This design was run with a modified .lib file in place of the original IHP SG13G2 PDK's. Gate delays, capacitances and power were changed (see the excerpt below), so these are not the results of the original IHP SG13G2. The PDK's .lef, .gds and wire RC files are unchanged.

--- config.mk ---
export PLATFORM = ihp-sg13g2
export DESIGN_NAME = dense_layer_seq_flat
export DESIGN_NICKNAME = d
export VERILOG_FILES = /design/src/rtl/dense_layer_seq_if.sv /design/src/rtl/dense_layer_seq.sv /design/src/flat_wrapper.sv
export SDC_FILE = /design/constraint.sdc
export NUM_CORES = 2
export LEC_CHECK = 0
export ABC_AREA = 0
export BUFFER_PORTS_ARGS = -buffer_cell sg13g2_buf_4
export CAP_MARGIN = 5
export CORE_ASPECT_RATIO = 1.25
export CORE_MARGIN = 35
export CORE_UTILIZATION = 55
export DETAILED_ROUTE_END_ITERATION = 10
export GPL_ROUTABILITY_DRIVEN = 0
export LIB_FILES = /design/modified/sg13g2_stdcell_typ_1p20V_25C.lib
export PLACE_DENSITY_LB_ADDON = 0.05
export SLEW_MARGIN = 20
export SYNTH_ARGS = -nofsm -noshare
export SYNTH_HDL_FRONTEND = slang
export SYNTH_SLANG_ARGS = --single-unit
--- constraint.sdc ---
create_clock -name clk -period 32 [get_ports clk]
set_input_delay 1.6 -clock clk [delete_from_list [all_inputs] [get_ports clk]]
set_output_delay 1.6 -clock clk [all_outputs]
set_load 0.01 [all_outputs]
--- src/rtl/dense_layer_seq_if.sv ---
// Handshake, configuration and result bundle for dense_layer_seq.
// The master side drives inputs and weight writes; the slave side is the layer itself.
interface dense_layer_seq_if #(
  parameter int WIDTH = 32,
  parameter int N_IN  = 2,
  parameter int N_OUT = 9
);
  logic [N_IN*WIDTH-1:0]  in_vec;
  logic                   in_valid;
  logic                   in_ready;
  logic [1:0]             act_mode;
  logic                   wr_en;
  logic [15:0]            wr_addr;
  logic [WIDTH-1:0]       wr_data;
  logic [N_OUT*WIDTH-1:0] out_vec;
  logic                   out_valid;
  logic                   out_ready;
  logic                   busy;
  logic                   sat_flag;

  modport master (
    output in_vec, in_valid, act_mode, wr_en, wr_addr, wr_data, out_ready,
    input  in_ready, out_vec, out_valid, busy, sat_flag
  );

  modport slave (
    input  in_vec, in_valid, act_mode, wr_en, wr_addr, wr_data, out_ready,
    output in_ready, out_vec, out_valid, busy, sat_flag
  );
endinterface

--- src/rtl/dense_layer_seq.sv ---
// Sequential fixed-point dense layer: one multiply-accumulate per cycle, then one
// saturate/activate cycle per neuron, with a hold-until-ready result stage.
module dense_layer_seq #(
  parameter int WIDTH = 32,
  parameter int FRAC  = 24,
  parameter int N_IN  = 2,
  parameter int N_OUT = 9
) (
  input logic               clk,
  input logic               rst,
  dense_layer_seq_if.slave  bus
);
  localparam int ACC_W = 2*WIDTH + 4;
  localparam int AW    = WIDTH + 2;
  localparam int JW    = (N_OUT > 1) ? $clog2(N_OUT) : 1;
  localparam int IW    = (N_IN > 1) ? $clog2(N_IN) : 1;
  localparam int NW    = N_OUT * N_IN;

  localparam logic signed [WIDTH-1:0] S_MAX = {1'b0, {(WIDTH-1){1'b1}}};
  localparam logic signed [WIDTH-1:0] S_MIN = {1'b1, {(WIDTH-1){1'b0}}};
  localparam logic signed [AW-1:0]    ONE   = AW'(1) << FRAC;
  localparam logic signed [AW-1:0]    NONE  = -ONE;
  localparam logic signed [AW-1:0]    HALF  = AW'(1) << (FRAC-1);

  typedef enum logic [1:0] {IDLE, MAC, FIN, DONE} state_t;

  state_t                  state_q;
  logic signed [WIDTH-1:0] weight_q [N_OUT][N_IN];
  logic signed [WIDTH-1:0] bias_q   [N_OUT];
  logic signed [WIDTH-1:0] xVec_q   [N_IN];
  logic signed [WIDTH-1:0] result_q [N_OUT];
  logic signed [ACC_W-1:0] accum_q;
  logic [1:0]              mode_q;
  logic [JW-1:0]           j_q;
  logic [IW-1:0]           i_q;
  logic                    sat_q;
  logic                    inReady_q;
  logic                    outValid_q;
  logic                    busy_q;

  logic signed [2*WIDTH-1:0] prod_d;
  logic signed [ACC_W-1:0]   prodExt_d;
  logic signed [ACC_W-1:0]   biasExt_d;
  logic signed [ACC_W-1:0]   acc_d;
  logic signed [ACC_W-1:0]   yWide_d;
  logic signed [WIDTH-1:0]   ySat_d;
  logic signed [AW-1:0]      yExt_d;
  logic signed [AW-1:0]      hsig_d;
  logic signed [WIDTH-1:0]   act_d;
  logic                      satHit_d;
  logic [N_OUT*WIDTH-1:0]    outPack_d;

  // Datapath: the accumulator restarts from the shifted bias on the first input of each neuron.
  always_comb begin
    prod_d    = (2*WIDTH)'(weight_q[j_q][i_q]) * (2*WIDTH)'(xVec_q[i_q]);
    prodExt_d = ACC_W'(prod_d);
    biasExt_d = ACC_W'(bias_q[j_q]) <<< FRAC;
    acc_d     = (i_q == '0) ? (biasExt_d + prodExt_d) : (accum_q + prodExt_d);

    yWide_d  = accum_q >>> FRAC;
    satHit_d = 1'b0;
    ySat_d   = yWide_d[WIDTH-1:0];
    if (yWide_d > ACC_W'(S_MAX)) begin
      ySat_d   = S_MAX;
      satHit_d = 1'b1;
    end else if (yWide_d < ACC_W'(S_MIN)) begin
      ySat_d   = S_MIN;
      satHit_d = 1'b1;
    end

    yExt_d = AW'(ySat_d);
    hsig_d = (yExt_d >>> 2) + HALF;
    act_d  = ySat_d;
    unique case (mode_q)
      2'b00: act_d = ySat_d;
      2'b01: act_d = ySat_d[WIDTH-1] ? '0 : ySat_d;
      2'b10: begin
        if (hsig_d < 0)        act_d = '0;
        else if (hsig_d > ONE) act_d = ONE[WIDTH-1:0];
        else                   act_d = hsig_d[WIDTH-1:0];
      end
      2'b11: begin
        if (yExt_d > ONE)       act_d = ONE[WIDTH-1:0];
        else if (yExt_d < NONE) act_d = NONE[WIDTH-1:0];
        else                    act_d = ySat_d;
      end
    endcase

    outPack_d = '0;
    for (int k = 0; k < N_OUT; k++) outPack_d[k*WIDTH +: WIDTH] = result_q[k];
  end

  // Control FSM; parameter writes are only honoured while idle so a running job sees stable weights.
  always_ff @(posedge clk) begin
    if (rst) begin
      state_q    <= IDLE;
      accum_q    <= '0;
      mode_q     <= '0;
      j_q        <= '0;
      i_q        <= '0;
      sat_q      <= 1'b0;
      inReady_q  <= 1'b1;
      outValid_q <= 1'b0;
      busy_q     <= 1'b0;
      for (int jj = 0; jj < N_OUT; jj++) begin
        bias_q[jj]   <= '0;
        result_q[jj] <= '0;
        for (int ii = 0; ii < N_IN; ii++) weight_q[jj][ii] <= '0;
      end
      for (int ii = 0; ii < N_IN; ii++) xVec_q[ii] <= '0;
    end else begin
      unique case (state_q)
        IDLE: begin
          if (bus.wr_en) begin
            for (int jj = 0; jj < N_OUT; jj++) begin
              if (bus.wr_addr == 16'(NW + jj)) bias_q[jj] <= bus.wr_data;
              for (int ii = 0; ii < N_IN; ii++)
                if (bus.wr_addr == 16'(jj*N_IN + ii)) weight_q[jj][ii] <= bus.wr_data;
            end
          end
          if (bus.in_valid) begin
            for (int ii = 0; ii < N_IN; ii++) xVec_q[ii] <= bus.in_vec[ii*WIDTH +: WIDTH];
            mode_q    <= bus.act_mode;
            sat_q     <= 1'b0;
            j_q       <= '0;
            i_q       <= '0;
            state_q   <= MAC;
            inReady_q <= 1'b0;
            busy_q    <= 1'b1;
          end
        end
        MAC: begin
          accum_q <= acc_d;
          if (i_q == IW'(N_IN-1)) state_q <= FIN;
          else                    i_q     <= i_q + IW'(1);
        end
        FIN: begin
          result_q[j_q] <= act_d;
          if (satHit_d) sat_q <= 1'b1;
          if (j_q == JW'(N_OUT-1)) begin
            state_q    <= DONE;
            outValid_q <= 1'b1;
          end else begin
            j_q     <= j_q + JW'(1);
            i_q     <= '0;
            state_q <= MAC;
          end
        end
        DONE: begin
          if (bus.out_ready) begin
            state_q    <= IDLE;
            outValid_q <= 1'b0;
            busy_q     <= 1'b0;
            inReady_q  <= 1'b1;
          end
        end
      endcase
    end
  end

  assign bus.in_ready  = inReady_q;
  assign bus.out_valid = outValid_q;
  assign bus.busy      = busy_q;
  assign bus.sat_flag  = sat_q;
  assign bus.out_vec   = outPack_d;
endmodule
--- src/flat_wrapper.sv ---
// flat-port wrapper written by rule: the top's interface ports become plain ports
module dense_layer_seq_flat 
#(
  parameter int WIDTH = 32,
  parameter int FRAC  = 24,
  parameter int N_IN  = 2,
  parameter int N_OUT = 9
)
  (clk, rst, bus_in_vec, bus_in_valid, bus_act_mode, bus_wr_en, bus_wr_addr, bus_wr_data, bus_out_ready, bus_in_ready, bus_out_vec, bus_out_valid, bus_busy, bus_sat_flag);
  dense_layer_seq_if #(.WIDTH(WIDTH), .N_IN(N_IN), .N_OUT(N_OUT)) bus_i ();
  input logic clk;
  input logic rst;
  input wire logic [$bits(bus_i.in_vec)-1:0] bus_in_vec;
  input wire logic [$bits(bus_i.in_valid)-1:0] bus_in_valid;
  input wire logic [$bits(bus_i.act_mode)-1:0] bus_act_mode;
  input wire logic [$bits(bus_i.wr_en)-1:0] bus_wr_en;
  input wire logic [$bits(bus_i.wr_addr)-1:0] bus_wr_addr;
  input wire logic [$bits(bus_i.wr_data)-1:0] bus_wr_data;
  input wire logic [$bits(bus_i.out_ready)-1:0] bus_out_ready;
  output wire logic [$bits(bus_i.in_ready)-1:0] bus_in_ready;
  output wire logic [$bits(bus_i.out_vec)-1:0] bus_out_vec;
  output wire logic [$bits(bus_i.out_valid)-1:0] bus_out_valid;
  output wire logic [$bits(bus_i.busy)-1:0] bus_busy;
  output wire logic [$bits(bus_i.sat_flag)-1:0] bus_sat_flag;
  assign bus_i.in_vec = bus_in_vec;
  assign bus_i.in_valid = bus_in_valid;
  assign bus_i.act_mode = bus_act_mode;
  assign bus_i.wr_en = bus_wr_en;
  assign bus_i.wr_addr = bus_wr_addr;
  assign bus_i.wr_data = bus_wr_data;
  assign bus_i.out_ready = bus_out_ready;
  assign bus_in_ready = bus_i.in_ready;
  assign bus_out_vec = bus_i.out_vec;
  assign bus_out_valid = bus_i.out_valid;
  assign bus_busy = bus_i.busy;
  assign bus_sat_flag = bus_i.sat_flag;
  dense_layer_seq #(.WIDTH(WIDTH), .FRAC(FRAC), .N_IN(N_IN), .N_OUT(N_OUT)) u_core (.clk(clk), .rst(rst), .bus(bus_i));
endmodule
--- ihp-sg13g2_excerpts/config.mk ---
# Excerpt of ihp-sg13g2/config.mk
# A value set with ?= is a default, which the design's own settings replace.
export DONT_USE_CELLS += \
sg13g2_lgcp_1 \
sg13g2_sighold \
sg13g2_slgcp_1 \
sg13g2_dfrbp_2
export IO_PLACER_V ?= Metal2
export IO_PLACER_H ?= Metal3
export MIN_ROUTING_LAYER    ?= Metal2
export MAX_ROUTING_LAYER    ?= Metal5
--- ihp-sg13g2_excerpts/tech.lef ---
# Excerpt of ihp-sg13g2/lef/sg13g2_tech.lef
LAYER Metal1
  TYPE ROUTING ;
  DIRECTION HORIZONTAL ;
  PITCH 0.42 ;
  WIDTH 0.16 ;
END Metal1
LAYER Metal2
  TYPE ROUTING ;
  DIRECTION VERTICAL ;
  PITCH 0.48 ;
  WIDTH 0.20 ;
END Metal2
LAYER Metal3
  TYPE ROUTING ;
  DIRECTION HORIZONTAL ;
  PITCH 0.42 ;
  WIDTH 0.20 ;
END Metal3
LAYER Metal4
  TYPE ROUTING ;
  DIRECTION VERTICAL ;
  PITCH 0.48 ;
  WIDTH 0.20 ;
END Metal4
LAYER Metal5
  TYPE ROUTING ;
  DIRECTION HORIZONTAL ;
  PITCH 0.42 ;
  WIDTH 0.20 ;
END Metal5
# Excerpt of ihp-sg13g2/lef/sg13g2_stdcell.lef
SITE CoreSite
  CLASS CORE ;
  SIZE 0.48 BY 3.78 ;
END CoreSite
--- ihp-sg13g2_excerpts/setRC.tcl ---
# Excerpt of ihp-sg13g2/setRC.tcl
# kohm/um and pF/um, for estimates until the routed wires are extracted.
set_layer_rc -layer Metal2 -resistance 2.53519E-03 -capacitance 1.69121E-04
set_layer_rc -layer Metal3 -resistance 1.54329E-03 -capacitance 1.82832E-04
set_layer_rc -layer Metal4 -resistance 6.31424E-04 -capacitance 1.66454E-04
set_layer_rc -layer Metal5 -resistance 6.84051E-04 -capacitance 8.57431E-05
set_wire_rc -signal -resistance 2.07259E-03 -capacitance 1.73072E-04
set_wire_rc -clock -resistance 2.48603E-03 -capacitance 1.44812E-04
--- ihp-sg13g2_excerpts/modified/cells.lib ---
/* modified .lib (not the original values) */
/* An excerpt, not the whole library; the values are the modified ones that the flow read. It holds,
   for a selection of cell families, the type with the most instances after synthesis. It also
   covers part of the worst setup path after layout. Delay tables are given for some arcs of that
   path, cut to the rows and columns near its slews and loads. Where several tables fit an arc's
   edges, the slowest sets its delay; tables that set no delay on this path are left out. The other
   tables are samples, cut to their first index points. Other cells, attributes and tables are
   omitted. */
/* /design/modified/sg13g2_stdcell_typ_1p20V_25C.lib (modified) */
library (sg13g2_stdcell_typ_1p20V_25C) {
  delay_model : table_lookup;
  capacitive_load_unit (1,pf);
  leakage_power_unit : "1pW";
  time_unit : "1ns";
  voltage_unit : "1V";
  nom_voltage : 1.2;
  power_lut_template (POWER_7x7ds1) {
    variable_1 : input_transition_time;
    variable_2 : total_output_net_capacitance;
  }
  lu_table_template (TIMING_DELAY_7x7ds1) {
    variable_1 : input_net_transition;
    variable_2 : total_output_net_capacitance;
  }
  power_lut_template (passive_POWER_7x1ds1) {
    variable_1 : input_transition_time;
  }
  cell (sg13g2_a21oi_1) {
    area : 9.072;
    cell_leakage_power : 278.179;
    pin (Y) {
      direction : "output";
      function : "!((A1*A2)+B1)";
    }
    pin (A1) {
      direction : "input";
      capacitance : 0.0022303;
    }
    pin (A2) {
      direction : "input";
      capacitance : 0.00225662;
    }
    pin (B1) {
      direction : "input";
      capacitance : 0.00212993;
    }
  }
  cell (sg13g2_a21oi_2) {
    area : 14.5152;
    pin (Y) {
      direction : "output";
      function : "!((A1*A2)+B1)";
      timing () {
        related_pin : "A2";
        timing_sense : negative_unate;
        timing_type : combinational;
        cell_fall (TIMING_DELAY_7x7ds1) {
          index_1 ("0.174, 0.3294, 0.6408");
          index_2 ("0.0468, 0.078, 0.1296, 0.216");
          values ( \
            "0.321749, 0.426101, 0.591999, 0.866321", \
            "0.404348, 0.520806, 0.697452, 0.976929", \
            "0.533367, 0.675812, 0.878244, 1.18293" \
          );
        }
      }
    }
    pin (A1) {
      direction : "input";
      capacitance : 0.00430165;
    }
    pin (A2) {
      direction : "input";
      capacitance : 0.00449941;
    }
    pin (B1) {
      direction : "input";
      capacitance : 0.00417368;
    }
  }
  cell (sg13g2_and2_1) {
    area : 9.072;
    cell_leakage_power : 152.747;
    pin (X) {
      direction : "output";
      function : "(A*B)";
      timing () {
        related_pin : "A";
        timing_sense : positive_unate;
        timing_type : combinational;
        cell_rise (TIMING_DELAY_7x7ds1) {
          index_1 ("0.0186, 0.0966");
          index_2 ("0.001, 0.0234, 0.039");
          values ( \
            "0.0749162, 0.152643, 0.202027", \
            "0.111291, 0.190117, 0.239415" \
          );
        }
      }
    }
    pin (A) {
      direction : "input";
      capacitance : 0.00223745;
    }
    pin (B) {
      direction : "input";
      capacitance : 0.00223179;
    }
  }
  cell (sg13g2_buf_1) {
    area : 7.2576;
    cell_leakage_power : 173.198;
    pin (X) {
      direction : "output";
      function : "A";
      timing () {
        related_pin : "A";
        timing_sense : positive_unate;
        timing_type : combinational;
        cell_rise (TIMING_DELAY_7x7ds1) {
          index_1 ("0.0966, 0.174, 0.3294, 0.6408");
          index_2 ("0.001, 0.0234, 0.039, 0.0648, 0.108, 0.18");
          values ( \
            "0.144375, 0.259657, 0.335602, 0.460561, 0.669942, 1.01821", \
            "0.180591, 0.297155, 0.372957, 0.498125, 0.707226, 1.05602", \
            "0.23126, 0.352705, 0.428364, 0.552967, 0.761822, 1.11028", \
            "0.299377, 0.433274, 0.508284, 0.632728, 0.840808, 1.18904" \
          );
        }
      }
    }
    pin (A) {
      direction : "input";
      capacitance : 0.00196915;
    }
  }
  cell (sg13g2_dfrbpq_1) {
    area : 48.9888;
    cell_leakage_power : 796.405;
    pin (Q) {
      direction : "output";
      function : "IQ";
      timing () {
        related_pin : "CLK";
        timing_sense : non_unate;
        timing_type : rising_edge;
        cell_rise (TIMING_DELAY_7x7ds1) {
          index_1 ("0.0186, 0.0966");
          index_2 ("0.039, 0.0648");
          values ( \
            "0.437039, 0.555624", \
            "0.500171, 0.618166" \
          );
        }
      }
    }
    pin (CLK) {
      direction : "input";
      capacitance : 0.00196647;
      internal_power () {
        rise_power (passive_POWER_7x1ds1) {
          index_1 ("0.0186, 0.0966, 0.174");
          values ( \
            "0.0079537, 0.00767556, 0.00769457" \
          );
        }
      }
    }
    pin (D) {
      direction : "input";
      capacitance : 0.00100793;
    }
    pin (RESET_B) {
      direction : "input";
      capacitance : 0.00361153;
    }
    ff (IQ,IQN) {
      clear : "RESET_B'";
      clocked_on : "CLK";
      next_state : "D";
    }
  }
  cell (sg13g2_inv_1) {
    area : 5.4432;
    cell_leakage_power : 74.9738;
    pin (Y) {
      direction : "output";
      function : "!(A)";
      timing () {
        related_pin : "A";
        timing_sense : negative_unate;
        timing_type : combinational;
        cell_rise (TIMING_DELAY_7x7ds1) {
          index_1 ("0.0186, 0.0966, 0.174");
          index_2 ("0.001, 0.0234, 0.039");
          values ( \
            "0.0269398, 0.111215, 0.167859", \
            "0.0521818, 0.166866, 0.225768", \
            "0.0647917, 0.210949, 0.27672" \
          );
        }
      }
    }
    pin (A) {
      direction : "input";
      capacitance : 0.0028101;
    }
  }
  cell (sg13g2_mux2_1) {
    area : 18.144;
    cell_leakage_power : 347.338;
    pin (X) {
      direction : "output";
      function : "(!S*A0)+(S*A1)";
      timing () {
        related_pin : "S";
        timing_sense : positive_unate;
        timing_type : combinational;
        when : "(!A0 * A1)";
        cell_rise (TIMING_DELAY_7x7ds1) {
          index_1 ("0.3294, 0.6408");
          index_2 ("0.001, 0.0234");
          values ( \
            "0.178167, 0.254503", \
            "0.228789, 0.311134" \
          );
        }
      }
    }
    pin (A0) {
      direction : "input";
      capacitance : 0.00216883;
    }
    pin (A1) {
      direction : "input";
      capacitance : 0.00225;
    }
    pin (S) {
      direction : "input";
      capacitance : 0.00393924;
    }
  }
  cell (sg13g2_nand2_1) {
    area : 7.2576;
    cell_leakage_power : 108.057;
    pin (Y) {
      direction : "output";
      function : "!(A*B)";
      timing () {
        related_pin : "A";
        timing_sense : negative_unate;
        timing_type : combinational;
        cell_rise (TIMING_DELAY_7x7ds1) {
          index_1 ("0.0186, 0.0966");
          index_2 ("0.001, 0.0234");
          values ( \
            "0.0215821, 0.0825173", \
            "0.0415203, 0.123037" \
          );
        }
      }
      internal_power () {
        related_pin : "B";
        rise_power (POWER_7x7ds1) {
          index_1 ("0.0186, 0.0966");
          index_2 ("0.001, 0.0234");
          values ( \
            "0.00157288, 0.00169185", \
            "0.00144987, 0.00158208" \
          );
        }
      }
    }
    pin (A) {
      direction : "input";
      capacitance : 0.00268391;
    }
    pin (B) {
      direction : "input";
      capacitance : 0.00276965;
    }
  }
  cell (sg13g2_nor2_1) {
    area : 7.2576;
    cell_leakage_power : 199.016;
    pin (Y) {
      direction : "output";
      function : "!(A+B)";
      timing () {
        related_pin : "B";
        timing_sense : negative_unate;
        timing_type : combinational;
        cell_fall (TIMING_DELAY_7x7ds1) {
          index_1 ("0.0966, 0.174, 0.3294");
          index_2 ("0.001, 0.0234, 0.039");
          values ( \
            "0.0544276, 0.150924, 0.198061", \
            "0.0687249, 0.194238, 0.249717", \
            "0.0867752, 0.259004, 0.330506" \
          );
        }
      }
    }
    pin (A) {
      direction : "input";
      capacitance : 0.00243254;
    }
    pin (B) {
      direction : "input";
      capacitance : 0.00233525;
    }
  }
  cell (sg13g2_o21ai_1) {
    area : 9.072;
    cell_leakage_power : 259.612;
    pin (Y) {
      direction : "output";
      function : "!((A1+A2)*B1)";
      timing () {
        related_pin : "A2";
        timing_sense : negative_unate;
        timing_type : combinational;
        cell_rise (TIMING_DELAY_7x7ds1) {
          index_1 ("0.0966, 0.174, 0.3294");
          index_2 ("0.001, 0.0234");
          values ( \
            "0.13712, 0.393108", \
            "0.169326, 0.4474", \
            "0.215789, 0.548328" \
          );
        }
      }
    }
    pin (A1) {
      direction : "input";
      capacitance : 0.00232637;
    }
    pin (A2) {
      direction : "input";
      capacitance : 0.00230501;
    }
    pin (B1) {
      direction : "input";
      capacitance : 0.00221464;
    }
  }
  cell (sg13g2_or2_1) {
    area : 9.072;
    cell_leakage_power : 156.257;
    pin (X) {
      direction : "output";
      function : "(A+B)";
    }
    pin (A) {
      direction : "input";
      capacitance : 0.00175281;
    }
    pin (B) {
      direction : "input";
      capacitance : 0.00163096;
    }
  }
  cell (sg13g2_or3_1) {
    area : 12.7008;
    pin (X) {
      direction : "output";
      function : "(A+B+C)";
      timing () {
        related_pin : "A";
        timing_sense : positive_unate;
        timing_type : combinational;
        cell_fall (TIMING_DELAY_7x7ds1) {
          index_1 ("0.0186, 0.0966");
          index_2 ("0.001, 0.0234");
          values ( \
            "0.239337, 0.374236", \
            "0.287951, 0.42313" \
          );
        }
      }
    }
    pin (A) {
      direction : "input";
      capacitance : 0.0018419;
    }
    pin (B) {
      direction : "input";
      capacitance : 0.00179462;
    }
    pin (C) {
      direction : "input";
      capacitance : 0.00170619;
    }
  }
  cell (sg13g2_tiehi) {
    area : 7.2576;
    cell_leakage_power : 141.681;
    pin (L_HI) {
      direction : "output";
      function : "1";
    }
  }
  cell (sg13g2_xnor2_1) {
    area : 14.5152;
    cell_leakage_power : 288.255;
    pin (Y) {
      direction : "output";
      function : "!(A^B)";
      timing () {
        related_pin : "A";
        timing_sense : non_unate;
        timing_type : combinational;
        cell_rise (TIMING_DELAY_7x7ds1) {
          index_1 ("0.0186, 0.0966, 0.174");
          index_2 ("0.001, 0.0234");
          values ( \
            "0.0859458, 0.294536", \
            "0.129462, 0.345361", \
            "0.156495, 0.38926" \
          );
        }
      }
      internal_power () {
        related_pin : "B";
        rise_power (POWER_7x7ds1) {
          index_1 ("0.0186, 0.0966");
          index_2 ("0.001, 0.0234, 0.039");
          values ( \
            "0.00867058, 0.00863454, 0.00843783", \
            "0.00830304, 0.00847488, 0.00843312" \
          );
        }
      }
    }
    pin (A) {
      direction : "input";
      capacitance : 0.00449743;
    }
    pin (B) {
      direction : "input";
      capacitance : 0.00407065;
    }
  }
}
# results with the modified .lib
======== The excerpt's cells in the synthesized netlist ========
instances and area
  cell                           count  area of all instances (µm²)
  nand2_1                        3112   22585.7
  o21ai_1                        2279   20675.1
  buf_1                          1805   13100.0
  xnor2_1                        1697   24632.3
  nor2_1                         1485   10777.5
  dfrbpq_1                       1302   63783.4
  a21oi_1                        1010   9162.7
  inv_1                          314    1709.2
  mux2_1                         286    5189.2
  and2_1                         282    2558.3
  or2_1                          181    1642.0
  or3_1                          78     990.7
  a21oi_2                        34     493.5
  tiehi                          1      7.3
  types not in the excerpt (32)  4372   56432.1
  total                          18238  233738.9

======== Worst setup path after layout, arc by arc ========
Loads are pin plus wire capacitance. Wire resistance can move a delay away from a plain table lookup.
start of the path
  path type ............................... register to register
  clock arrival at the launching flip-flop .. 0.7695 ns
arc by arc
  cell               timing arc  transitions   wire delay to the input (ns)  slew at the input (ns)  load (pF)  cell delay (ns)  arrival at the output (ns)
  dfrbpq_1           CLK to Q    rise to rise  0.0000                        0.0421                  0.0460     0.4874           1.2569
  buf_1              A to X      rise to rise  0.0007                        0.3155                  0.0492     0.4720           1.7296
  buf_1              A to X      rise to rise  0.0001                        0.3583                  0.0696     0.5810           2.3107
  buf_1              A to X      rise to rise  0.0052                        0.5004                  0.0434     0.4930           2.8088
  buf_1              A to X      rise to rise  0.0002                        0.3190                  0.0480     0.4675           3.2765
  buf_1              A to X      rise to rise  0.0011                        0.3494                  0.0316     0.3973           3.6749
  buf_1              A to X      rise to rise  0.0005                        0.2364                  0.0406     0.4023           4.0778
  buf_1              A to X      rise to rise  0.0017                        0.2983                  0.0568     0.5024           4.5818
  buf_1              A to X      rise to rise  0.0019                        0.4108                  0.0559     0.5304           5.1140
  mux2_1             S to X      rise to rise  0.0006                        0.4050                  0.0062     0.2084           5.3231
  mux4_1             A2 to X     rise to rise  0.0001                        0.0482                  0.0954     0.4510           5.7742
  a21oi_2            A2 to Y     rise to fall  0.0108                        0.4118                  0.0851     0.5826           6.3675
  [... 46 more ...]  --          --            --                            --                      --         --               --
  a22oi_1            B1 to Y     rise to fall  0.0001                        0.1856                  0.0067     0.1763           19.4119
  o21ai_1            A2 to Y     fall to rise  0.0001                        0.2294                  0.0031     0.2141           19.6260
  a22oi_1            B1 to Y     rise to fall  0.0000                        0.1566                  0.0054     0.1555           19.7815
  o21ai_1            A2 to Y     fall to rise  0.0001                        0.1498                  0.0120     0.2920           20.0736
  a21o_1             A2 to X     rise to rise  0.0001                        0.2508                  0.0044     0.2657           20.3394
  a22oi_1            B1 to Y     rise to fall  0.0000                        0.0673                  0.0074     0.1304           20.4698
  nor2b_2            B_N to Y    fall to fall  0.0001                        0.1972                  0.0094     0.1868           20.6567
  or3_1              A to X      fall to fall  0.0001                        0.0664                  0.0075     0.3082           20.9650
  a22oi_1            B1 to Y     fall to rise  0.0001                        0.0857                  0.0046     0.1629           21.1280
  mux2_1             S to X      rise to fall  0.0000                        0.1344                  0.0046     0.2008           21.3288
  a221oi_1           B1 to Y     fall to rise  0.0000                        0.0426                  0.0028     0.1863           21.5151
  nor2_1             B to Y      rise to fall  0.0000                        0.1868                  0.0013     0.0718           21.5869
at the end point
  arrival time ............................ 21.5869 ns
  data required time ...................... 32.5627 ns
  slack ................................... 10.9758 ns

# results with the modified .lib
==> metrics.txt <==
detailed placement HPWL=514,000 µm; Ports=approximately 410; CTS tree=built; area delta synth->final=3.64%; worst setup path category=reg2reg; max-fanout violation count=0; PortBufs=410; VDD IR max=0.00167 V; fmax=47.6 MHz; Gate power share=12.0%; share of post-route cells with drive strength above 1=3.80%; Detail Route Antenna Nets=0; # Taps=0; drt pass-1 iters=5; cts repair resizes=0; fin crit share=between 60% and 70%; die height=799 µm; Clock power frac=a little over two fifths; main flop type after synthesis=dfrbpq_1; Hold Path Cell Cnt=2; synthesized area per cell=around 13 µm²; status=complete, no violations; max incr delay on CP=0.58 ns; RSZ-0062 raised after global routing=false; Pint=2.68 mW; Sequential Power Share=46.2%; floorplan core area=423,000 µm²; LEAKAGE=27,700 nW; hold_buf cts=0; post-synth cell types=46; switch share=21.6%; Post-CTS Setup Repair Bufs=0; Layout Skew=0.0840 ns; Switching Power=about 0.75 mW; CP max FO=8; Initial Utilization=55.3%; vias=125,000; WL final=approximately 600,000 µm; CTS sink cnt=between 1,000 and 1,500; Worst-path clk slew=0.05 ns; initial drt markers=10,300; CP Data Arrival Time=approximately 22 ns; vias in the first global route=approximately 110k; Die Area=roughly 520,000 µm²; Fin Hold WS=0.442 ns; Via density=6.61; GRT overflow=0; crit-path leading delay family=compound AO/OA/AOI/OAI gates; most frequent cells in the layout=nand2_1 (3,112), o21ai_1 (2,279), xnor2_1 (1,697), nor2_1 (1,485), buf_1 (1,419); Slowest-stage cell, CP=buf_1; worst-skew pair later-pin latency=0.83 ns; hold_sp=u_core.bias_q[3][18]; CP endpoint kind=flip-flop; pin count of the biggest net entering global routing=9; die extent in x=about 650 µm; crit path launch type=flip-flop; CTS Root Cell=buf_16; CP bufs+invs=11; TritonCTS Buffers=204; Worst Hold Path EP=u_core.bias_q[3][18]; number of synthesized register bits=between 1,000 and 1,500; Synth Warn #=15; final net count=19,000; Post-route DRC=0; # rows=192; Crit path required time=32.56 ns; Setup TNS=0 ns; fin. max-slew vios=0; commonest non-fill, non-tap cell in the layout=nand2_1; worst r2r path cells=69; Avg WL per Cell=32.5 µm; maximum root-to-sink buffer count=4; Worst slew margin=31.1%; Cells after Synth=18,200; Pwr Density=14.3 nW/µm²; most frequent CP cell=o21ai_1; worst slew pin tran=roughly 1.7 ns; Reg2Reg Capture Point=u_core.accum_q[66]; gr usage total=14.5%; final hold vios=0; # setup viols final=0; r2r setup slk=between 10 and 15 ns; Cell Area, Synth=234,000 µm²; sequential area share after synthesis=27.3%; initial antenna violation count=8; crit path time final=roughly 21 ns; CP Depth=69; Max Cap Violations=0; Inserted Diodes=0; worst min-delay path class=reg2reg; H-Tree Depth=5; first-pass GRT wire length=875,000 µm
-- worst max path at each step --
stage / from / to / slack [ns]
3_3_place_gp: flip-flop / u_core.accum_q[66] / 11.48
4_1_cts: flip-flop / u_core.accum_q[66] / 11.33
5_1_grt: flip-flop / u_core.accum_q[66] / 9.13
6_report: flip-flop / u_core.accum_q[66] / 10.98
3_5_place_dp: flip-flop / u_core.accum_q[66] / 11.40
2_1_floorplan: u_core.i_q / u_core.accum_q[66] / 17.96
-- routing by layer --
layer   wire [µm]  GRT usage (%)  up-vias  part of all wire, %
Metal1          -              -    61100                    -
Metal3     238000           20.4     5629                   39
Metal5       2270         0.0734        -                 0.37
Metal4      61300           1.76      220                   10
Metal2     312000           37.3    57700                   51
-- power groups by stage --
stage	Combinational (mW)	Clock [mW]	Sequential, mW
after CTS	0.408	1.43	1.60
final	0.414	1.45	1.60
after global routing	0.457	1.48	1.60
after global placement	0.405	0	1.62
after detailed placement	0.406	0	1.62
after floorplan	0.304	0	1.61
-- through the flow --
stage          utilization, %  std cells  power (mW)  setup WS [ns]  cell area, µm²
3_3_place_gp             55.0      18600        2.02          11.48          233000
2_1_floorplan               -      19500        1.92          17.96          243000
4_1_cts                  57.3      18900        3.43          11.33          242000
5_1_grt                  57.3      18900        3.54           9.13          242000
6_report                 57.3      18900        3.46          10.98          242000
3_5_place_dp             55.0      18600        2.03          11.40          233000
-- Yosys cell counts, types with 267 or more instances --
cell	count	share of area (%)
o21ai_1	2279	8.8
and2_1	282	1.1
buf_2	416	1.6
buf_4	267	1.7
a21oi_1	1010	3.9
xnor2_1	1697	11
inv_1	314	0.73
a221oi_1	329	2.0
nor3_1	276	1.1
buf_1	1805	5.6
nand3_1	593	2.3
mux2_1	286	2.2
a21o_1	363	2.0
xor2_1	530	3.3
nand2_1	3112	9.7
nor2_1	1485	4.6
a22oi_1	318	1.5
dfrbpq_1	1302	27
-- state kept, by name (all words and copies together), names as in the netlist, 2 cells and up, named ones only --
register and count:
u_core.accum_q 68, u_core.bias_q 288, u_core.j_q 4, u_core.mode_q 2, u_core.result_q 288, u_core.state_q 2
u_core.weight_q 576, u_core.xVec_q 64
-- tightest hold or removal path: cells and delay by family (launching register included) --
family	cells	cell delay, ns
flip-flops	1	0.29
AO/OA/AOI/OAI	1	0.05
AND/OR/NAND/NOR	1	0.03
-- kinds of logic (layout without fill, tap and decap cells) --
kind of cell / after synthesis / in the layout / synth area share (%)
AO/OA/AOI/OAI: 4334 / 4334 / 18.5
buffers and inverters: 3052 / 2369 / 12.3
AND/OR/NAND/NOR: 6929 / 6929 / 24.2
flip-flops: 1302 / 1302 / 27.3
other: 1 / 1302 / 0.00311
XOR/XNOR: 2227 / 2227 / 13.8
multiplexers: 393 / 393 / 3.96
-- final cells by class --
| class | count | area [µm²] |
|---|---|---|
| tie cells | 1302 | 9450 |
| multi-input cells | 13900 | 141000 |
| inverters | 325 | 1800 |
| repair buffers | 1830 | 16300 |
| flip-flops and latches | 1302 | 63800 |
| clock buffers | 214 | 9680 |
| fillers | 24300 | 181000 |
No activity file was read; power rests on OpenSTA's default activity.
